## src/rtl/rtc_bus_sequencer.sv

```systemverilog
// rtc_bus_sequencer
// Runs one address-phase + data-phase transaction on the multiplexed A/D bus
// of the external RTC chip per start request, with programmable strobe pulse
// and hold widths. Read data is latched at the end of the data strobe.
//
// Ports:
//   clk, reset          clock, asynchronous active-high reset
//   i_start             single-cycle request, sampled only in IDLE
//   i_wr                1 = write, 0 = read (captured with i_start)
//   i_addr, i_wdata     register address / BCD write data (captured)
//   i_ad_in             bus value read back from the chip
//   o_busy, o_done      transaction in progress / one-cycle end pulse
//   o_rdata             last data read from the bus
//   o_cs_n, o_rd_n,     chip select and strobes, active low
//   o_wr_n
//   o_ad_sel            0 = address phase, 1 = data phase
//   o_ad_out, o_ad_oe   bus drive value and tristate enable
//
// state      | meaning
// IDLE       | waiting for start, bus released
// ADDR_PULSE | cs_n/wr_n low, address on bus
// ADDR_HOLD  | strobes high, address still driven
// DATA_PULSE | cs_n low with wr_n (write) or rd_n (read)
// DATA_HOLD  | strobes high, write data still driven
// DONE       | done pulse, bus idle
module rtc_bus_sequencer #(
  parameter int unsigned T_PULSE = 8,
  parameter int unsigned T_HOLD  = 4
) (
  input  logic       clk,
  input  logic       reset,
  input  logic       i_start,
  input  logic       i_wr,
  input  logic [7:0] i_addr,
  input  logic [7:0] i_wdata,
  input  logic [7:0] i_ad_in,
  output logic       o_busy,
  output logic       o_done,
  output logic [7:0] o_rdata,
  output logic       o_cs_n,
  output logic       o_rd_n,
  output logic       o_wr_n,
  output logic       o_ad_sel,
  output logic [7:0] o_ad_out,
  output logic       o_ad_oe
);

  typedef enum logic [2:0] {
    S_IDLE       = 3'd0,
    S_ADDR_PULSE = 3'd1,
    S_ADDR_HOLD  = 3'd2,
    S_DATA_PULSE = 3'd3,
    S_DATA_HOLD  = 3'd4,
    S_DONE       = 3'd5
  } state_t;

  // The counter holds "cycles remaining minus one" so a phase ends at zero.
  localparam logic [7:0] C_PULSE_LD = 8'(T_PULSE - 1);
  localparam logic [7:0] C_HOLD_LD  = 8'(T_HOLD - 1);

  state_t     r_state;
  logic [7:0] r_cnt;
  logic       r_wr;
  logic [7:0] r_addr;
  logic [7:0] r_wdata;
  logic       r_busy;
  logic       r_done;
  logic [7:0] r_rdata;
  logic       r_cs_n;
  logic       r_rd_n;
  logic       r_wr_n;
  logic       r_ad_sel;
  logic [7:0] r_ad_out;
  logic       r_ad_oe;

  // Outputs are registered, so each transition assigns the levels of the
  // state being entered.
  always_ff @(posedge clk or posedge reset) begin
    if (reset) begin
      r_state  <= S_IDLE;
      r_cnt    <= 8'h00;
      r_wr     <= 1'b0;
      r_addr   <= 8'h00;
      r_wdata  <= 8'h00;
      r_busy   <= 1'b0;
      r_done   <= 1'b0;
      r_rdata  <= 8'h00;
      r_cs_n   <= 1'b1;
      r_rd_n   <= 1'b1;
      r_wr_n   <= 1'b1;
      r_ad_sel <= 1'b1;
      r_ad_out <= 8'h00;
      r_ad_oe  <= 1'b0;
    end else begin
      r_done <= 1'b0;
      case (r_state)
        S_IDLE: begin
          if (i_start) begin
            r_wr     <= i_wr;
            r_addr   <= i_addr;
            r_wdata  <= i_wdata;
            r_cnt    <= C_PULSE_LD;
            r_state  <= S_ADDR_PULSE;
            r_busy   <= 1'b1;
            r_cs_n   <= 1'b0;
            r_wr_n   <= 1'b0;   // address is always latched with wr_n
            r_rd_n   <= 1'b1;
            r_ad_sel <= 1'b0;
            r_ad_oe  <= 1'b1;
            r_ad_out <= i_addr;
          end
        end
        S_ADDR_PULSE: begin
          if (r_cnt == 8'h00) begin
            r_state <= S_ADDR_HOLD;
            r_cnt   <= C_HOLD_LD;
            r_cs_n  <= 1'b1;
            r_wr_n  <= 1'b1;
          end else begin
            r_cnt <= r_cnt - 8'd1;
          end
        end
        S_ADDR_HOLD: begin
          if (r_cnt == 8'h00) begin
            r_state  <= S_DATA_PULSE;
            r_cnt    <= C_PULSE_LD;
            r_cs_n   <= 1'b0;
            r_ad_sel <= 1'b1;
            if (r_wr) begin
              r_wr_n   <= 1'b0;
              r_ad_oe  <= 1'b1;
              r_ad_out <= r_wdata;
            end else begin
              r_rd_n   <= 1'b0;
              r_ad_oe  <= 1'b0;
              r_ad_out <= 8'h00;
            end
          end else begin
            r_cnt <= r_cnt - 8'd1;
          end
        end
        S_DATA_PULSE: begin
          if (r_cnt == 8'h00) begin
            r_state <= S_DATA_HOLD;
            r_cnt   <= C_HOLD_LD;
            r_cs_n  <= 1'b1;
            r_rd_n  <= 1'b1;
            r_wr_n  <= 1'b1;
            if (!r_wr) r_rdata <= i_ad_in;  // sampled while rd_n is still low
          end else begin
            r_cnt <= r_cnt - 8'd1;
          end
        end
        S_DATA_HOLD: begin
          if (r_cnt == 8'h00) begin
            r_state  <= S_DONE;
            r_cnt    <= 8'h00;
            r_done   <= 1'b1;
            r_ad_sel <= 1'b1;
            r_ad_oe  <= 1'b0;
            r_ad_out <= 8'h00;
          end else begin
            r_cnt <= r_cnt - 8'd1;
          end
        end
        S_DONE: begin
          r_state <= S_IDLE;
          r_cnt   <= 8'h00;
          r_busy  <= 1'b0;
        end
        default: begin
          r_state  <= S_IDLE;
          r_cnt    <= 8'h00;
          r_busy   <= 1'b0;
          r_cs_n   <= 1'b1;
          r_rd_n   <= 1'b1;
          r_wr_n   <= 1'b1;
          r_ad_sel <= 1'b1;
          r_ad_out <= 8'h00;
          r_ad_oe  <= 1'b0;
        end
      endcase
    end
  end

  assign o_busy   = r_busy;
  assign o_done   = r_done;
  assign o_rdata  = r_rdata;
  assign o_cs_n   = r_cs_n;
  assign o_rd_n   = r_rd_n;
  assign o_wr_n   = r_wr_n;
  assign o_ad_sel = r_ad_sel;
  assign o_ad_out = r_ad_out;
  assign o_ad_oe  = r_ad_oe;

endmodule

```

## config.mk

```make
export PLATFORM = asap7
export DESIGN_NAME = rtc_bus_sequencer
export DESIGN_NICKNAME = d
export VERILOG_FILES = /design/src/rtl/rtc_bus_sequencer.sv
export SDC_FILE = /design/constraint.sdc
export NUM_CORES = 1
export LEC_CHECK = 0
export BUFFER_PORTS_ARGS = -buffer_cell BUFx2_ASAP7_75t_R
export CAP_MARGIN = 20
export CORE_MARGIN = 1
export CORE_UTILIZATION = 35
export CORNER = TC
export CTS_CLUSTER_SIZE = 10
export DETAILED_ROUTE_END_ITERATION = 12
export GPL_TIMING_DRIVEN = 0
export PLACE_DENSITY = 0.55
export SLEW_MARGIN = 15
export SYNTH_ARGS = -nofsm -noshare
export SYNTH_HDL_FRONTEND = slang
export SYNTH_SLANG_ARGS = --single-unit
```

## constraint.sdc

```tcl
# times in ps, capacitances in fF
create_clock -name clk -period 340 [get_ports clk]
set_clock_uncertainty 10 [all_clocks]
set_input_delay 34 -clock clk [delete_from_list [all_inputs] [get_ports clk]]
set_output_delay 34 -clock clk [all_outputs]
set_load 1 [all_outputs]
```

## asap7_excerpts/config.mk

```make
# From asap7/config.mk (excerpt)
# The design's config.mk overrides what is set with ?=.
export DONT_USE_CELLS          = *x1p*_ASAP7* *xp*_ASAP7*
export DONT_USE_CELLS          += SDF* ICG*
export IO_PLACER_H             ?= M4
export IO_PLACER_V             ?= M5
export PLACE_DENSITY ?= 0.60
export MIN_ROUTING_LAYER       ?= M2
export MIN_CLK_ROUTING_LAYER   ?= M4
export MAX_ROUTING_LAYER       ?= M7
```

## asap7_excerpts/tech.lef

```lef
# From asap7/lef/asap7_tech_1x_201209.lef (excerpt)
LAYER M1
  TYPE ROUTING ;
  DIRECTION VERTICAL ;
  PITCH 0.036 ;
  WIDTH 0.018 ;
END M1
LAYER M2
  TYPE ROUTING ;
  DIRECTION HORIZONTAL ;
  WIDTH 0.018 ;
  PITCH 0.045 0.036 ;
END M2
LAYER M3
  TYPE ROUTING ;
  DIRECTION VERTICAL ;
  PITCH 0.036 ;
  WIDTH 0.018 ;
END M3
LAYER M4
  TYPE ROUTING ;
  DIRECTION HORIZONTAL ;
  PITCH 0.048 ;
  WIDTH 0.024 ;
END M4
LAYER M5
  TYPE ROUTING ;
  DIRECTION VERTICAL ;
  PITCH 0.048 ;
  WIDTH 0.024 ;
END M5
LAYER M6
  TYPE ROUTING ;
  DIRECTION HORIZONTAL ;
  PITCH 0.064 ;
  WIDTH 0.032 ;
END M6
LAYER M7
  TYPE ROUTING ;
  DIRECTION VERTICAL ;
  PITCH 0.064 ;
  WIDTH 0.032 ;
  TYPE ROUTING ;
  DIRECTION VERTICAL ;
END M7
# From asap7/lef/asap7sc7p5t_28_R_1x_220121a.lef (excerpt)
SITE asap7sc7p5t
  CLASS CORE ;
  SIZE 0.054 BY 0.270 ;
END asap7sc7p5t
```

## asap7_excerpts/setRC.tcl

```tcl
# From asap7/setRC.tcl (excerpt)
# kohm/um and fF/um, for estimates until the routed wires are extracted.
set_layer_rc -layer M2 -resistance 4.62311E-02 -capacitance 1.84542E-01
set_layer_rc -layer M3 -resistance 3.63251E-02 -capacitance 1.53955E-01
set_layer_rc -layer M4 -resistance 2.03083E-02 -capacitance 1.89434E-01
set_layer_rc -layer M5 -resistance 1.93005E-02 -capacitance 1.71593E-01
set_layer_rc -layer M6 -resistance 1.18619E-02 -capacitance 1.76146E-01
set_layer_rc -layer M7 -resistance 1.25311E-02 -capacitance 1.47030E-01
set_wire_rc -signal -resistance 3.23151E-02 -capacitance 1.73323E-01
set_wire_rc -clock -resistance 5.13971E-02 -capacitance 1.44549E-01
```

## asap7_excerpts/cells.lib

```liberty
/* Parts of the Liberty data used for synthesis and timing (excerpt, values as in the source).
   Cells: for some kinds of gate, the type with the most instances after synthesis (run 1). Some
   cells of the worst setup path after layout (run 1) are included. Some of that path's arcs have
   their delay table, with only the index points near the path's slews and loads. Units and nominal
   conditions, the same in each file, are given once. Other cells, attributes and tables are
   omitted. */
/* asap7/lib/NLDM/asap7sc7p5t_INVBUF_RVT_TT_nldm_220122.lib.gz */
library (asap7sc7p5t_INVBUF_RVT_TT_nldm_211120) {
  delay_model : table_lookup;
  capacitive_load_unit (1,ff);
  leakage_power_unit : "1pW";
  time_unit : "1ps";
  voltage_unit : "1V";
  input_threshold_pct_fall : 50;
  input_threshold_pct_rise : 50;
  nom_temperature : 25;
  nom_voltage : 0.7;
  output_threshold_pct_fall : 50;
  output_threshold_pct_rise : 50;
  slew_lower_threshold_pct_fall : 10;
  slew_lower_threshold_pct_rise : 10;
  slew_upper_threshold_pct_fall : 90;
  slew_upper_threshold_pct_rise : 90;
  operating_conditions (PVT_0P7V_25C) {
    process : 1;
    temperature : 25;
    voltage : 0.7;
  }
  lu_table_template (delay_template_7x7_x1) {
    variable_1 : input_net_transition;
    variable_2 : total_output_net_capacitance;
  }
  cell (BUFx3_ASAP7_75t_R) {
    area : 0.08748;
    pin (Y) {
      direction : output;
      function : "A";
      timing () {
        related_pin : "A";
        timing_sense : positive_unate;
        timing_type : combinational;
        cell_fall (delay_template_7x7_x1) {
          index_1 ("10, 20, 40, 80, 160");
          index_2 ("2.88, 5.76, 11.52, 23.04");
          values ( \
            "20.5664, 24.3236, 30.9962, 43.6936", \
            "24.2364, 27.9728, 34.4761, 47.1618", \
            "30.5576, 34.4179, 41.1153, 53.6814", \
            "39.3076, 43.3931, 50.3196, 63.009", \
            "51.374, 55.7983, 62.9923, 75.8811" \
          );
        }
      }
    }
    pin (A) {
      direction : input;
      capacitance : 0.62959;
      rise_capacitance : 0.62959;
      fall_capacitance : 0.629566;
    }
  }
  cell (INVx1_ASAP7_75t_R) {
    area : 0.04374;
    leakage_power () {
      value : 51.1588;
    }
    pin (Y) {
      direction : output;
      function : "!A";
    }
    pin (A) {
      direction : input;
      capacitance : 0.619928;
      rise_capacitance : 0.619928;
      fall_capacitance : 0.619647;
    }
  }
}
/* asap7/lib/NLDM/asap7sc7p5t_OA_RVT_TT_nldm_211120.lib.gz */
library (asap7sc7p5t_OA_RVT_TT_nldm_211120) {
  lu_table_template (delay_template_7x7_x1) {
    variable_1 : input_net_transition;
    variable_2 : total_output_net_capacitance;
  }
  cell (OA21x2_ASAP7_75t_R) {
    area : 0.10206;
    leakage_power () {
      value : 177.822;
    }
    pin (Y) {
      direction : output;
      function : "(A1 * B) + (A2 * B)";
      timing () {
        related_pin : "A2";
        timing_sense : positive_unate;
        timing_type : combinational;
        cell_rise (delay_template_7x7_x1) {
          index_1 ("20, 40");
          index_2 ("1.44, 2.88");
          values ( \
            "25.0815, 28.7889", \
            "30.4579, 34.2161" \
          );
        }
      }
    }
    pin (A1) {
      direction : input;
      capacitance : 0.554684;
      rise_capacitance : 0.547145;
      fall_capacitance : 0.554684;
    }
    pin (A2) {
      direction : input;
      capacitance : 0.584891;
      rise_capacitance : 0.583924;
      fall_capacitance : 0.584891;
    }
    pin (B) {
      direction : input;
      capacitance : 0.572654;
      rise_capacitance : 0.572654;
      fall_capacitance : 0.565111;
    }
  }
}
/* asap7/lib/NLDM/asap7sc7p5t_SEQ_RVT_TT_nldm_220123.lib */
library (asap7sc7p5t_SEQ_RVT_TT_nldm_220123) {
  lu_table_template (delay_template_7x7) {
    variable_1 : input_net_transition;
    variable_2 : total_output_net_capacitance;
  }
  cell (DFFASRHQNx1_ASAP7_75t_R) {
    area : 0.37908;
    leakage_power () {
      value : 288.555;
    }
    pin (QN) {
      direction : output;
      function : "IQN";
      timing () {
        related_pin : "CLK";
        timing_sense : non_unate;
        timing_type : rising_edge;
        cell_fall (delay_template_7x7) {
          index_1 ("40, 80");
          index_2 ("1.44, 2.88, 5.76, 11.52");
          values ( \
            "68.8819, 77.9739, 91.4094, 113.046", \
            "77.1001, 86.1947, 99.6339, 121.274" \
          );
        }
      }
    }
    pin (CLK) {
      direction : input;
      capacitance : 0.462899;
      rise_capacitance : 0.462899;
      fall_capacitance : 0.461096;
    }
    pin (D) {
      direction : input;
      capacitance : 0.561679;
      rise_capacitance : 0.561679;
      fall_capacitance : 0.558755;
    }
    pin (RESETN) {
      direction : input;
      capacitance : 0.73979;
      rise_capacitance : 0.73979;
      fall_capacitance : 0.737324;
    }
    pin (SETN) {
      direction : input;
      capacitance : 1.07945;
      rise_capacitance : 1.07724;
      fall_capacitance : 1.07945;
    }
    ff (IQN,IQNN) {
      clear : "!SETN";
      clocked_on : "CLK";
      next_state : "!D";
      preset : "!RESETN";
    }
  }
}
/* asap7/lib/NLDM/asap7sc7p5t_SIMPLE_RVT_TT_nldm_211120.lib.gz */
library (asap7sc7p5t_SIMPLE_RVT_TT_nldm_211120) {
  lu_table_template (delay_template_7x7_x1) {
    variable_1 : input_net_transition;
    variable_2 : total_output_net_capacitance;
  }
  cell (NOR2x2_ASAP7_75t_R) {
    area : 0.1458;
    pin (Y) {
      direction : output;
      function : "(!A * !B)";
      timing () {
        related_pin : "B";
        timing_sense : negative_unate;
        timing_type : combinational;
        cell_rise (delay_template_7x7_x1) {
          index_1 ("10, 20, 40");
          index_2 ("2.88, 5.76, 11.52, 23.04");
          values ( \
            "12.8734, 18.6496, 29.9308, 52.5435", \
            "16.01, 21.7877, 33.1574, 55.6265", \
            "20.4957, 27.949, 39.6375, 62.1807" \
          );
        }
      }
    }
    pin (A) {
      direction : input;
      capacitance : 1.93079;
      rise_capacitance : 1.86264;
      fall_capacitance : 1.93079;
    }
    pin (B) {
      direction : input;
      capacitance : 2.05083;
      rise_capacitance : 2.05083;
      fall_capacitance : 2.04352;
    }
  }
  cell (OR4x1_ASAP7_75t_R) {
    area : 0.10206;
    pin (Y) {
      direction : output;
      function : "(A) + (B) + (C) + (D)";
      timing () {
        related_pin : "D";
        timing_sense : positive_unate;
        timing_type : combinational;
        cell_fall (delay_template_7x7_x1) {
          index_1 ("10, 20, 40, 80");
          index_2 ("0.72, 1.44");
          values ( \
            "37.6846, 41.7428", \
            "39.549, 43.6281", \
            "42.9612, 47.0284", \
            "47.8582, 52.0525" \
          );
        }
      }
    }
    pin (A) {
      direction : input;
      capacitance : 0.596175;
      rise_capacitance : 0.596175;
      fall_capacitance : 0.592498;
    }
    pin (B) {
      direction : input;
      capacitance : 0.551855;
      rise_capacitance : 0.541074;
      fall_capacitance : 0.551855;
    }
    pin (C) {
      direction : input;
      capacitance : 0.547777;
      rise_capacitance : 0.537029;
      fall_capacitance : 0.547777;
    }
    pin (D) {
      direction : input;
      capacitance : 0.567232;
      rise_capacitance : 0.554792;
      fall_capacitance : 0.567232;
    }
  }
}
```

The excerpt's cells in the synthesized netlist (run 1)
Cells by type: DFFASRHQNx1 (number 43, area 16.300 µm²); INVx1 (number 41, area 1.793 µm²); OA21x2 (number 22, area 2.245 µm²); BUFx3 (number 3, area 0.262 µm²); NOR2x2 (number 1, area 0.146 µm²); OR4x1 (number 1, area 0.102 µm²); other types (29) (number 123, area 14.099 µm²); total (number 234, area 34.948 µm²).

Slew, load and delay along the final worst setup path (run 1)
With extracted wires. A load is pins plus wire; the timer also models wire resistance, so a delay can differ from the table's value at that load.

Kind: reg2reg. Launch clock arrival: 56.2 ps.

Arcs: DFFASRHQNx1 (timing arc CLK to QN, transitions rise to fall, input wire delay 0.0 ps, slew at the input 42.5 ps, fanout 6, load capacitance 5.35 fF, cell delay 89.5 ps, output arrival 145.7 ps); BUFx3 (timing arc A to Y, transitions fall to fall, input wire delay 0.8 ps, slew at the input 56.5 ps, fanout 10, load capacitance 7.71 fF, cell delay 40.0 ps, output arrival 186.5 ps); OR4x1 (timing arc D to Y, transitions fall to fall, input wire delay 1.2 ps, slew at the input 24.5 ps, fanout 1, load capacitance 0.67 fF, cell delay 40.0 ps, output arrival 227.7 ps); BUFx3 (timing arc A to Y, transitions fall to fall, input wire delay 0.0 ps, slew at the input 13.5 ps, fanout 9, load capacitance 8.25 fF, cell delay 27.8 ps, output arrival 255.5 ps); NOR2x2 (timing arc B to Y, transitions fall to rise, input wire delay 0.6 ps, slew at the input 24.7 ps, fanout 8, load capacitance 5.96 fF, cell delay 23.1 ps, output arrival 279.2 ps); OA21x2 (timing arc A2 to Y, transitions rise to rise, input wire delay 1.4 ps, slew at the input 34.3 ps, fanout 1, load capacitance 0.72 fF, cell delay 27.0 ps, output arrival 307.6 ps).

Data arrival time: 307.7 ps. Data required time: 371.0 ps. Path slack: 63.4 ps.

==> impl_table.tex, run 1 <==
\begin{tabular}{lr}
\hline
Metric & Value \\
\hline
\multicolumn{2}{l}{\textbf{Placed design}} \\
Detailed Place HPWL & 563 um \\
RePlAce Congestion & 0.511 \\
Cell count after placement & 400 \\
Number of buffers added on ports & 50 \\
\multicolumn{2}{l}{\textbf{Critical path}} \\
Worst Path Arrival & 308 ps \\
Worst reg-to-reg setup slack & 63 ps \\
Worst EP required & $\sim$370 ps \\
Critical Path End Type & register \\
Capture point of the worst reg-to-reg path & o\_rdata[3]\$\_DFFE\_PP0P\_ \\
Launch point of the critical path & r\_state[1]\$\_DFFE\_PP0P\_ \\
CP Max Fanout & 10 \\
Startpoint kind of the worst setup timing path & register \\
Worst R2R Start & r\_state[1]\$\_DFFE\_PP0P\_ \\
Worst-case reg-to-reg path depth & 5 \\
Critical path class & register to register \\
\multicolumn{2}{l}{\textbf{STA}} \\
Crit path time final & 277 ps \\
Timing-limited maximum frequency & roughly 3600 MHz \\
Relative max-transition margin & around 80\% \\
Slew Viols, Final & 0 \\
Final total negative setup slack & 0 ps \\
Final setup violating endpoints & 0 \\
Setup repair after global routing missed its margin & false \\
Worst Max-Slew Pin Slew & between 60 and 70 ps \\
Ratio of final minimum period to clock period & 81.4\% \\
Number of hold violations in the final report & 0 \\
\multicolumn{2}{l}{\textbf{Clocking}} \\
TritonCTS clock tree & built \\
Sink Count & 43 \\
Number of levels in the clock H-tree & 2 \\
Clock slew seen by the registers of the worst setup and hold paths & 42 ps \\
Clock root cell & BUFx2 \\
Clock latency on the worst-skew pair & between 50 and 60 ps \\
Maximum root-to-sink buffer count & 2 \\
Number of buffers created by CTS & 5 \\
\multicolumn{2}{l}{\textbf{Logic synthesis}} \\
Area of the mapped netlist & 34.9 um2 \\
Yosys synthesis warning count & 1 \\
Netlist cell types & 35 \\
Xor/xnor cell area share of the yosys netlist & 1.46\% \\
Cells after Synth & 234 \\
Adder and majority cell fraction of the synthesized area & 0\% \\
Yosys reg bits & 43 \\
Synthesized area per cell & 0.149 um2 \\
Share of synthesized area occupied by flip-flops and latches & 46.6\% \\
Main combinational cell family by area after synthesis & compound AO/OA/AOI/OAI gates \\
Post-synthesis compound-gate area fraction & roughly 30\% \\
Area share of and/or/nand/nor cells after synthesis & 12.8\% \\
\multicolumn{2}{l}{\textbf{Floorplanning}} \\
Die area & between 100 and 150 um2 \\
Core Area & 96.6 um2 \\
Number of top-level pins & 51 \\
FP Rows & 36 \\
Die W & 12.0 um \\
Initial standard-cell utilization of the core & 36.2\% \\
Die span in y & around 12 um \\
\multicolumn{2}{l}{\textbf{GRT}} \\
Vias in the first global route & 2,543 \\
Global router's overall resource usage & between 6 and 7\% \\
Global-route wire length before repair & 1260 um \\
Global route overflow & 0 \\
Largest net degree at the start of global routing & 18 \\
\multicolumn{2}{l}{\textbf{Power and ir drop}} \\
IR drop worst, VDD & 4710 uV \\
Total power density per cell area & 18,500 nW/um2 \\
LEAKAGE & around 0.032 uW \\
Total Power Consumption & 845 uW \\
\multicolumn{2}{l}{\textbf{Final layout}} \\
Final layout net count & 390 \\
Number of antenna repair diodes & 0 \\
Number of standard cells in the final layout excluding fillers & 435 \\
Share of cells above drive strength 1 & between 40 and 50\% \\
Most frequent standard cell in the layout excluding fill and tap cells & BUFx2 \\
Number of fill cells & 532 \\
Area delta synth->final & 31.0\% \\
Commonest cells after routing, fill and taps aside & BUFx2 (88), DFFASRHQNx1 (43), TIEHIx1 (43) \\
\multicolumn{2}{l}{\textbf{Min path}} \\
End of the worst hold path & o\_rdata[7]\$\_DFFE\_PP0P\_ \\
Count of cells along the worst hold path & 3 \\
Type of the worst min-delay path & input pin to register \\
Hold Path Origin & i\_ad\_in[7] \\
\multicolumn{2}{l}{\textbf{Detailed routing}} \\
Number of iterations in the first detailed-routing pass & 3 \\
WL per Instance & between 1.5 and 2 um \\
Drt first-iter violations & 102 \\
Total detailed-routing wirelength & about 760 um \\
Count of nets left with antenna violations after detail routing & 0 \\
Number of vias per cell & 6.20 \\
\# DRC & 0 \\
Via count & 2,699 \\
\multicolumn{2}{l}{\textbf{Job}} \\
Reported max-cap violation count & 0 \\
\multicolumn{2}{l}{\textbf{Run status}} \\
Run status & finished, final reports clean \\
\hline
\end{tabular}
-- worst max-delay path, stage by stage (launching register included) --
cell and delay, ps:
DFFASRHQNx1 89, BUFx3 40, OR4x1 40, BUFx3 28, NOR2x2 23, OA21x2 27
-- through the flow --
step | setup slack [ps] | utilization [%] | cell area [um2] | hold slack [ps]
4_1_cts | 63.8 | 47.2 | 45.5 | 0.0233
6_report | 63.4 | 47.4 | 45.8 | 1.76
2_1_floorplan | 89.9 | - | 36.8 | 34.7
5_1_grt | 54.4 | 47.4 | 45.8 | 0.191
3_3_place_gp | 57.1 | 44.0 | 42.5 | 48.2
3_5_place_dp | 73.2 | 44.5 | 43.0 | 37.5
-- cell type report --
cell class	instances	area [um2]	area share [%]
tie cells	43	1.88	4.11
clock buffers	7	0.744	1.62
flip-flops and latches	43	16.3	35.6
multi-input cells	134	15.4	33.5
clock inverters	1	0.0729	0.159
repair buffers	79	6.05	13.2
inverters	42	1.87	4.08
well taps	72	2.10	4.59
plain buffers	14	1.40	3.06
-- cell usage after synthesis (all sizes together) --
master	n	area, um2
NAND2	7	0.671
NAND3	1	0.160
NOR2	2	0.233
TIEHI	1	0.0437
AND2	8	0.700
AO22	1	0.131
AOI211	1	0.175
OA211	4	0.467
AND3	7	0.612
OAI22	1	0.146
AO221	1	0.146
OA31	9	1.97
OR4	1	0.102
AO32	12	1.40
AOI221	3	0.612
INV	42	1.85
OA21	22	2.25
BUF	14	1.40
AND4	6	0.642
OR3	12	1.05
XNOR2	3	0.510
OAI21	2	0.233
AO21	26	2.39
NOR3	1	0.292
DFFASRHQN	43	16.3
AOI21	4	0.467
-- logic make-up (layout without fill, tap and decap cells) --
logic type / after synthesis / in the layout
other: 1 / 43
AO/OA/AOI/OAI: 86 / 86
flip-flops: 43 / 43
buffers and inverters: 56 / 143
XOR/XNOR: 3 / 3
AND/OR/NAND/NOR: 45 / 45
-- how the worst max path moves through the flow --
stage	endpoint	slack (ps)	cells after the start
6_report	o_rdata[3]$_DFFE_PP0P_	63	5
3_3_place_gp	o_rd_n$_DFFE_PP1P_	57	2
3_5_place_dp	o_rdata[1]$_DFFE_PP0P_	73	5
4_1_cts	o_rdata[7]$_DFFE_PP0P_	64	5
5_1_grt	o_rdata[7]$_DFFE_PP0P_	54	5
2_1_floorplan	o_ad_sel$_DFFE_PP1P_	90	5
-- per-layer routing --
metal	share of wire (%)	up-vias	wire length [um]	track usage [%]
M1	-	1021	-	-
M2	44	1537	329	15.8
M3	47	121	359	12.9
M4	6.2	20	47	1.90
M5	2.6	0	20	1.63
M6	0	0	0	0
M7	0	-	0	0
-- power breakdown --
group	total, uW	switching (uW)	internal, uW
Clock	88.9	50.5	38.4
Combinational	486	242	244
Sequential	270	34.9	235
Total	845	328	517
-- flip-flops by register name, indices dropped and copies added, names as in the netlist --
name	flops
o_ad_oe	1
o_ad_out	8
o_ad_sel	1
o_busy	1
o_cs_n	1
o_done	1
o_rd_n	1
o_rdata	8
o_wr_n	1
r_cnt	8
r_state	3
r_wdata	8
r_wr	1
-- repair_timing --
action,4_1_cts,5_1_grt
hold endpoints to repair,25,3
gates resized for setup,0,0
hold buffers,24,3
setup buffers,0,0
(Power assumes the default switching activity.)
==> inputs of run 2 (changes only) <==
--- a/config.mk
+++ b/config.mk
@@ -5,6 +5,7 @@
 export SDC_FILE = /design/constraint.sdc
 export NUM_CORES = 1
 export LEC_CHECK = 0
+export ABC_AREA = 1
 export BUFFER_PORTS_ARGS = -buffer_cell BUFx2_ASAP7_75t_R
 export CAP_MARGIN = 20
 export CORE_MARGIN = 1
==> constraint.sdc (replaced) <==
# times in ps, capacitances in fF
create_clock -name clk -period 260 [get_ports clk]
set_clock_uncertainty 10 [all_clocks]
set_input_delay 26 -clock clk [delete_from_list [all_inputs] [get_ports clk]]
set_output_delay 26 -clock clk [all_outputs]
set_load 1 [all_outputs]
==> run 2 against run 1 <==
  * Cell area up 16%
  * Via count up 4.6%
  * Setup slack worse by 59 ps
  * Area after synthesis up 9.5%
  * Maximum frequency up 8.3%
  * Critical path depth up 2
  * Die area up 7.9%
  * Critical endpoint is now o_ad_out[2]$_DFFE_PP0P_
  * Highest routed layer unchanged
==> impl_table.tex, run 2 <==
\begin{tabular}{lr}
\hline
Metric & Value \\
\hline
\multicolumn{2}{l}{\textbf{Run status}} \\
Run status & finished, final reports clean \\
\multicolumn{2}{l}{\textbf{Floorplanning}} \\
Die area & 155 um2 (+7.9\%) \\
Die W & 12.5 um (+3.9\%) \\
Die span in y & 12.5 um (+3.9\%) \\
Initial standard-cell utilization of the core & 35.8\% (-0.41 points) \\
Number of top-level pins & 51 (unchanged) \\
Core Area & 107 um2 (+11\%) \\
FP Rows & 38 (+5.6\%) \\
\multicolumn{2}{l}{\textbf{Detailed routing}} \\
Via count & 2,824 (+4.6\%) \\
Total detailed-routing wirelength & 740 um (-2.1\%) \\
Count of nets left with antenna violations after detail routing & 0 (unchanged) \\
Number of vias per cell & 5.42 (-13\%) \\
WL per Instance & 1.42 um (-18\%) \\
Drt first-iter violations & 44 (-57\%) \\
Number of iterations in the first detailed-routing pass & 5 (+2) \\
\# DRC & 0 (unchanged) \\
\multicolumn{2}{l}{\textbf{Power and ir drop}} \\
IR drop worst, VDD & 8480 uV (+80\%) \\
Total power density per cell area & 26,300 nW/um2 (+42\%) \\
LEAKAGE & 0.0379 uW (+19\%) \\
\multicolumn{2}{l}{\textbf{Logic synthesis}} \\
Proportion of synthesized flip-flops having asynchronous set or reset & 100\% (unchanged) \\
Yosys reg bits & 43 (unchanged) \\
Ranking of synthesized cells by instance count & INVx1 (49), DFFASRHQNx1 (43), OAI21x1 (39) \\
Most used standard cell by instance count after synthesis & INVx1 \\
Area of the mapped netlist & 38.3 um2 (+9.5\%) \\
Share of synthesized area occupied by flip-flops and latches & 42.6\% (-4.0 points) \\
Yosys synthesis warning count & 1 (unchanged) \\
Synthesized area per cell & 0.141 um2 (-5.8\%) \\
Cells after Synth & 272 (+16\%) \\
Primary FF master, synth & DFFASRHQNx1 \\
Main area contributors after synthesis & DFFASRHQNx1 (43\%), OAI21x1 (12\%), NAND2x1 (6.9\%), INVx1 (5.6\%), NAND2x2 (4.2\%) \\
Cell type with the largest total area after synthesis & DFFASRHQNx1 \\
Netlist cell types & 26 (-26\%) \\
Synth top area share & 42.6\% (-4.0 points) \\
\multicolumn{2}{l}{\textbf{GRT}} \\
Global router's overall resource usage & 5.95\% (-0.65 points) \\
Vias in the first global route & 2,717 (+6.8\%) \\
Global route overflow & 0 (unchanged) \\
Largest net degree at the start of global routing & 25 (+7) \\
Global-route wire length before repair & 1200 um (-5.0\%) \\
\multicolumn{2}{l}{\textbf{Critical path}} \\
CP Depth & 7 (+2) \\
Library cell appearing most often on the critical path & NAND2x1 \\
Highest-delay cell along the critical path & DFFASRHQNx1 \\
CP Max Fanout & 9 (-1) \\
Category of cells accounting for the largest share of critical-path delay & simple AND/OR/NAND/NOR gates \\
Startpoint kind of the worst setup timing path & register \\
Largest stage delay, worst path & 68 ps (-22 ps) \\
Worst reg-to-reg setup slack & 5 ps (-59 ps) \\
Worst EP required & 305 ps (-66 ps) \\
Critical path class & register to register \\
Worst-case reg-to-reg path depth & 7 (+2) \\
Buf+Inv Stages, Crit Path & 1 (-1) \\
Cell-by-cell listing of the critical path & BUFx6f -> NAND2x1 -> NOR2x1 -> NAND2x2 -> OAI22x1 -> NAND2x1 -> NAND2x1 \\
Worst Path Arrival & 301 ps (-7 ps) \\
Critical Path End Type & register \\
\multicolumn{2}{l}{\textbf{Final layout}} \\
Number of fill cells & 593 (+11\%) \\
Commonest cells after routing, fill and taps aside & BUFx2 (105), INVx1 (46), DFFASRHQNx1 (43), TIEHIx1 (43), OAI21x1 (39) \\
Share of cells above drive strength 1 & 40.4\% (-3.6 points) \\
Cell area after layout & 53.2 um2 (+16\%) \\
Number of antenna repair diodes & 0 (unchanged) \\
Area delta synth->final & 39.1\% \\
Area of the multi-input gates & 18.4 um2 (+20\%) \\
Most frequent standard cell in the layout excluding fill and tap cells & BUFx2 \\
Final layout net count & 472 (+21\%) \\
Footprint of the flip-flops and latches & 16.3 um2 (unchanged) \\
\multicolumn{2}{l}{\textbf{STA}} \\
Ratio of final minimum period to clock period & 98.2\% (+17 points) \\
Final total negative setup slack & 0 ps (unchanged) \\
Slew Viols, Final & 0 (unchanged) \\
Timing-limited maximum frequency & 3920 MHz (+8.3\%) \\
Relative max-transition margin & 63.6\% (-17 points) \\
Post-route worst setup slack & 4.59 ps (-58.8 ps) \\
Worst Max-Slew Pin Slew & 116 ps (+54.2 ps) \\
Crit path time final & 255 ps (-21.2 ps) \\
Setup repair after global routing missed its margin & true \\
Number of hold violations in the final report & 0 (unchanged) \\
Final setup violating endpoints & 0 (unchanged) \\
\multicolumn{2}{l}{\textbf{Clocking}} \\
TritonCTS clock tree & built \\
Number of buffers created by CTS & 5 (unchanged) \\
Clock slew seen by the registers of the worst setup and hold paths & 42 ps (about the same) \\
Clock root cell & BUFx2 \\
Clock latency on the worst-skew pair & 57 ps (about the same) \\
Number of levels in the clock H-tree & 2 (unchanged) \\
Sink Count & 43 (unchanged) \\
Maximum root-to-sink buffer count & 2 (unchanged) \\
\multicolumn{2}{l}{\textbf{Placed design}} \\
Number of buffers added on ports & 50 (unchanged) \\
Detailed Place HPWL & 530 um (-5.8\%) \\
RePlAce Congestion & 0.517 (+1.1\%) \\
Dpl cell area & 46.3 um2 (+7.7\%) \\
Worst Setup Slack post-DPL & -20.5 ps (-93.7 ps) \\
\multicolumn{2}{l}{\textbf{Job}} \\
Reported max-cap violation count & 0 (unchanged) \\
\multicolumn{2}{l}{\textbf{Min path}} \\
Type of the worst min-delay path & input pin to register \\
Count of cells along the worst hold path & 5 (+2) \\
\hline
\end{tabular}
[run 2: changes by cell type after synthesis, sizes merged, moves of 4 or more]
cell | before | now
XOR2 | 0 | 4
OAI22 | 1 | 10
NAND2 | 7 | 41
OA31 | 9 | 0
INV | 42 | 54
NOR2 | 2 | 22
AO32 | 12 | 0
AO21 | 26 | 17
OA211 | 4 | 0
NAND3 | 1 | 7
OA21 | 22 | 2
OR3 | 12 | 3
AND4 | 6 | 0
OAI21 | 2 | 39
[run 2: path summary, 6_finish.rpt]
kind / from / to
worst max-delay path: r_state[2]$_DFFE_PP0P_ / o_ad_out[2]$_DFFE_PP0P_
worst min-delay path: i_ad_in[0] / o_rdata[0]$_DFFE_PP0P_
worst max register to register: r_state[2]$_DFFE_PP0P_ / o_ad_out[2]$_DFFE_PP0P_
worst min register to register: o_wr_n$_DFFE_PP1P_ / o_wr_n$_DFFE_PP1P_
max in group asynchronous: reset / o_rd_n$_DFFE_PP1P_
min in group asynchronous: reset / o_ad_out[3]$_DFFE_PP0P_
[run 2: through the flow]
step | power [uW] | util [%] | hold slack (ps) | instances
2_1_floorplan | 1060 | - | 20.2 | 314
3_3_place_gp | 1180 | 43.0 | 38.0 | 440
3_5_place_dp | 1180 | 43.3 | 38.7 | 441
4_1_cts | 1370 | 48.6 | 1.07 | 509
5_1_grt | 1460 | 49.8 | 0.313 | 521
6_report | 1400 | 49.8 | 1.95 | 521
[run 2: repair_timing]
item,4_1_cts,5_1_grt
endpoints found under the hold margin,49,4
setup buffers,15,6
gates resized for setup,5,11
endpoints found under the setup margin,34,34
pin swaps,4,6
gates cloned,0,2
hold buffers,45,4
[run 2: logic make-up (layout without fill, tap and decap cells)]
| kind of cell | count (synthesis) | in the layout | share of synthesized area (%) |
|---|---|---|---|
| compound gates | 72 | 72 | 21.3 |
| buf+inv | 66 | 196 | 10.3 |
| other cells | 1 | 43 | 0.114 |
| simple gates | 86 | 87 | 24.0 |
| flops | 43 | 43 | 42.6 |
| xor+xnor | 4 | 4 | 1.68 |
[run 2: area by class of cell]
cell class,instances,share of cell area [%]
multi-input combinational,163,34.5
buffer,12,2.99
tap,76,4.16
tie,43,3.53
sequential,43,30.6
timing repair buffer,122,17.9
inverter,54,4.74
clock buffer,7,1.40
clock inverter,1,0.137
[run 2: power breakdown]
part | internal [uW] | switching [uW]
Clock | 50.1 | 64.3
Combinational | 407 | 526
Sequential | 300 | 50.9
[run 2: routing by layer]
metal / global-route usage, % / share of wire [%] / routed length [um] / vias to the layer above
M3: 12.0 / 48 / 355 / 92
M2: 13.5 / 41 / 307 / 1553
M7: 0 / 0 / 0 / -
M1: - / - / - / 1147
M6: 0 / 0 / 0 / 0
M4: 1.84 / 6.8 / 50 / 32
M5: 1.77 / 3.5 / 26 / 0
[run 2: worst min-delay path: cells and delay by family]
family | cells | cell delay (ps)
buffers and inverters | 4 | 57
AOI/OAI and AO/OA | 1 | 9
==> inputs of run 3 (changes only) <==
--- a/config.mk
+++ b/config.mk
@@ -8,7 +8,7 @@
 export ABC_AREA = 1
 export BUFFER_PORTS_ARGS = -buffer_cell BUFx2_ASAP7_75t_R
 export CAP_MARGIN = 20
-export CORE_MARGIN = 1
+export CORE_MARGIN = 3
 export CORE_UTILIZATION = 35
 export CORNER = TC
 export CTS_CLUSTER_SIZE = 10
==> run 3 against run 2 <==
  * First-iteration DRC count shrank 32%
  * Setup slack better by 0.33 ps
  * Non-clock buffer count increased by 7
  * Routed wire length increased by 16%
  * Sequential power is essentially flat
  * Register-to-register slack about the same
  * Highest routed layer unchanged
  * Global-route usage shrank 2.2 points
  * Die area rose by 75%
  * Clock-buffer cell count is 1 lower
  * Clock power down 20%
==> impl_table.tex, run 3 (synthesis gave the netlist of run 2 again) <==
\begin{tabular}{lr}
\hline
Metric & Value \\
\hline
\multicolumn{2}{l}{\textbf{Detailed routing}} \\
WL per Instance & 1.63 um (+15\%) \\
Via count & 2,850 (+0.92\%) \\
Number of vias per cell & 5.42 (about the same) \\
Detailed-routing wirelength on M2 & 342 um (+11\%) \\
Total detailed-routing wirelength & 857 um (+16\%) \\
\# DRC & 0 (unchanged) \\
Routed wire length on M3 & 398 um (+12\%) \\
M4 wire length & 51 um (+2.0\%) \\
Number of iterations in the first detailed-routing pass & 3 (-2) \\
Count of nets left with antenna violations after detail routing & 0 (unchanged) \\
Drt first-iter violations & 30 (-32\%) \\
\multicolumn{2}{l}{\textbf{Critical path}} \\
Capture point of the worst reg-to-reg path & o\_ad\_out[0]\$\_DFFE\_PP0P\_ \\
Termination of the worst setup path & o\_ad\_out[0]\$\_DFFE\_PP0P\_ \\
Critical path class & register to register \\
Launch point of the critical path & r\_state[0]\$\_DFFE\_PP0P\_ \\
Worst EP required & 303 ps (-2 ps) \\
Cell-by-cell listing of the critical path & BUFx4f -> NAND2x1 -> NOR2x2 -> NAND2x2 -> OAI22x1 -> NAND2x1 -> NAND2x1 \\
CP Max Fanout & 9 (unchanged) \\
Largest stage delay, worst path & 65 ps (-3 ps) \\
Worst reg-to-reg setup slack & 5 ps (about the same) \\
Worst R2R Start & r\_state[0]\$\_DFFE\_PP0P\_ \\
Library cell appearing most often on the critical path & NAND2x1 \\
Highest-delay cell along the critical path & DFFASRHQNx1 \\
Worst Path Arrival & 298 ps (-3 ps) \\
Startpoint kind of the worst setup timing path & register \\
Worst-case reg-to-reg path depth & 7 (unchanged) \\
Critical Path End Type & register \\
\multicolumn{2}{l}{\textbf{Clocking}} \\
Number of buffers created by CTS & 5 (unchanged) \\
TritonCTS clock tree & built \\
Sink Count & 43 (unchanged) \\
Clock latency on the worst-skew pair & 56 ps (about the same) \\
Number of levels in the clock H-tree & 2 (unchanged) \\
Maximum root-to-sink buffer count & 2 (unchanged) \\
Clock slew seen by the registers of the worst setup and hold paths & 40 ps (-2 ps) \\
Clock root cell & BUFx2 \\
\multicolumn{2}{l}{\textbf{STA}} \\
Relative max-transition margin & 66.7\% (+3.1 points) \\
Crit path time final & 255 ps (-0.329 ps) \\
Timing-limited maximum frequency & 3920 MHz (+0.13\%) \\
Final setup violating endpoints & 0 (unchanged) \\
Post-route worst hold slack & 6.03 ps (+4.07 ps) \\
Setup repair after global routing missed its margin & true \\
Slew Viols, Final & 0 (unchanged) \\
Post-route worst setup slack & 4.92 ps (+0.329 ps) \\
Ratio of final minimum period to clock period & 98.1\% (-0.13 points) \\
Worst Max-Slew Pin Slew & 106 ps (-9.94 ps) \\
Number of hold violations in the final report & 0 (unchanged) \\
\multicolumn{2}{l}{\textbf{Final layout}} \\
Number of standard cells in the final layout excluding fillers & 526 (+0.96\%) \\
Commonest cells after routing, fill and taps aside & BUFx2 (110), INVx1 (45), DFFASRHQNx1 (43), TIEHIx1 (43), OAI21x1 (39) \\
Area delta synth->final & 40.2\% \\
Final layout net count & 479 (+1.5\%) \\
Number of antenna repair diodes & 0 (unchanged) \\
Share of cells above drive strength 1 & 41.8\% (+1.4 points) \\
Cell area after layout & 53.7 um2 (+0.79\%) \\
Most frequent standard cell in the layout excluding fill and tap cells & BUFx2 \\
\multicolumn{2}{l}{\textbf{GRT}} \\
M2 GRT Util & 8.43\% (-5.0 points) \\
Largest net degree at the start of global routing & 24 (-4.0\%) \\
Busiest metal layer after global routing & M2 \\
Global router's overall resource usage & 3.77\% (-2.2 points) \\
Global Route M4 Usage & 1.37\% (-0.47 points) \\
M3 layer usage reported by global route & 6.91\% (-5.1 points) \\
Global-route wire length before repair & 1320 um (+10\%) \\
Vias in the first global route & 2,689 (-1.0\%) \\
Global route overflow & 0 (unchanged) \\
\multicolumn{2}{l}{\textbf{Job}} \\
Reported max-cap violation count & 0 (unchanged) \\
\multicolumn{2}{l}{\textbf{Placed design}} \\
Dpl cell area & 46.3 um2 (unchanged) \\
Detailed Place HPWL & 633 um (+19\%) \\
Worst Setup Slack post-DPL & -22.2 ps (-1.67 ps) \\
Cell count after placement & 439 (-0.45\%) \\
Number of buffers added on ports & 50 (unchanged) \\
RePlAce Congestion & 0.515 (-0.25\%) \\
\multicolumn{2}{l}{\textbf{Run status}} \\
Run status & finished, final reports clean \\
\multicolumn{2}{l}{\textbf{Floorplanning}} \\
Number of top-level pins & 51 (unchanged) \\
Die area & 271 um2 (+75\%) \\
Initial standard-cell utilization of the core & 36.7\% (+0.97 points) \\
Die span in y & 16.5 um (+32\%) \\
FP Rows & 37 (-2.6\%) \\
Core Area & 104 um2 (-2.6\%) \\
Die W & 16.5 um (+32\%) \\
\multicolumn{2}{l}{\textbf{Power and ir drop}} \\
LEAKAGE & 0.0383 uW (+1.2\%) \\
Total power density per cell area & 26,200 nW/um2 (-0.41\%) \\
IR drop worst, VDD & 7970 uV (-6.1\%) \\
Total Power Consumption & 1400 uW (+0.38\%) \\
\multicolumn{2}{l}{\textbf{Min path}} \\
Type of the worst min-delay path & input pin to register \\
\hline
\end{tabular}
==> run 3: critical path, delay by kind of cell (launching register included) <==
family | cells | cell delay, ps
DFF | 1 | 65
AOI/OAI and AO/OA | 1 | 19
and+or+nand+nor | 5 | 125
buffers and inverters | 1 | 31
==> run 3: area by class of cell <==
cell class | count | area (um2)
Buffer | 12 | 1.56
Clock buffer | 6 | 0.437
Clock inverter | 2 | 0.146
Fill cell | 610 | 50.5
Inverter | 54 | 2.54
Multi-Input combinational cell | 163 | 18.4
Sequential cell | 43 | 16.3
Tap cell | 74 | 2.16
Tie cell | 43 | 1.88
Timing Repair Buffer | 129 | 10.2
==> run 3: worst min path at each step <==
stage | start | to | slack [ps] | cells after the start
after floorplan | i_ad_in[0] | o_rdata[0]$_DFFE_PP0P_ | 20 | 2
final | i_wdata[5] | r_wdata[5]$_DFFE_PP0P_ | 6 | 4
after detailed placement | i_ad_in[7] | o_rdata[7]$_DFFE_PP0P_ | 38 | 3
after CTS | i_ad_in[5] | o_rdata[5]$_DFFE_PP0P_ | 0.2 | 5
after global routing | i_wdata[7] | r_wdata[7]$_DFFE_PP0P_ | 1 | 4
after global placement | i_ad_in[4] | o_rdata[4]$_DFFE_PP0P_ | 38 | 3
==> run 3: repair_timing <==
action,CTS,global route
hold buffers,48,5
endpoints found under the hold margin,46,5
setup endpoints to repair,26,28
setup buffers,14,10
gates resized for setup,5,13
pin swaps,5,11
cloned,0,2
==> run 3: power breakdown <==
part	leakage (uW)	total, uW	switching [uW]	internal [uW]
clock	0.000563	90.8	64.2	26.6
sequential	0.00728	351	50.6	300
combinational	0.0305	963	536	427
==> run 3: stage by stage <==
| step | utilization (%) | setup TNS (ps) |
|---|---|---|
| after global placement | 44.1 | -320 |
| after CTS | 49.8 | -1.10 |
| after floorplan | - | -2.75 |
| final | 51.5 | 0 |
| after global routing | 51.5 | -23.1 |
| after detailed placement | 44.5 | -279 |
==> run 3: routing by layer <==
| layer | up-vias | part of all wire [%] |
|---|---|---|
| M7 | - | 0 |
| M6 | 0 | 0 |
| M5 | 0 | 7.5 |
| M4 | 36 | 6.0 |
| M3 | 94 | 46 |
| M2 | 1559 | 40 |
| M1 | 1161 | - |
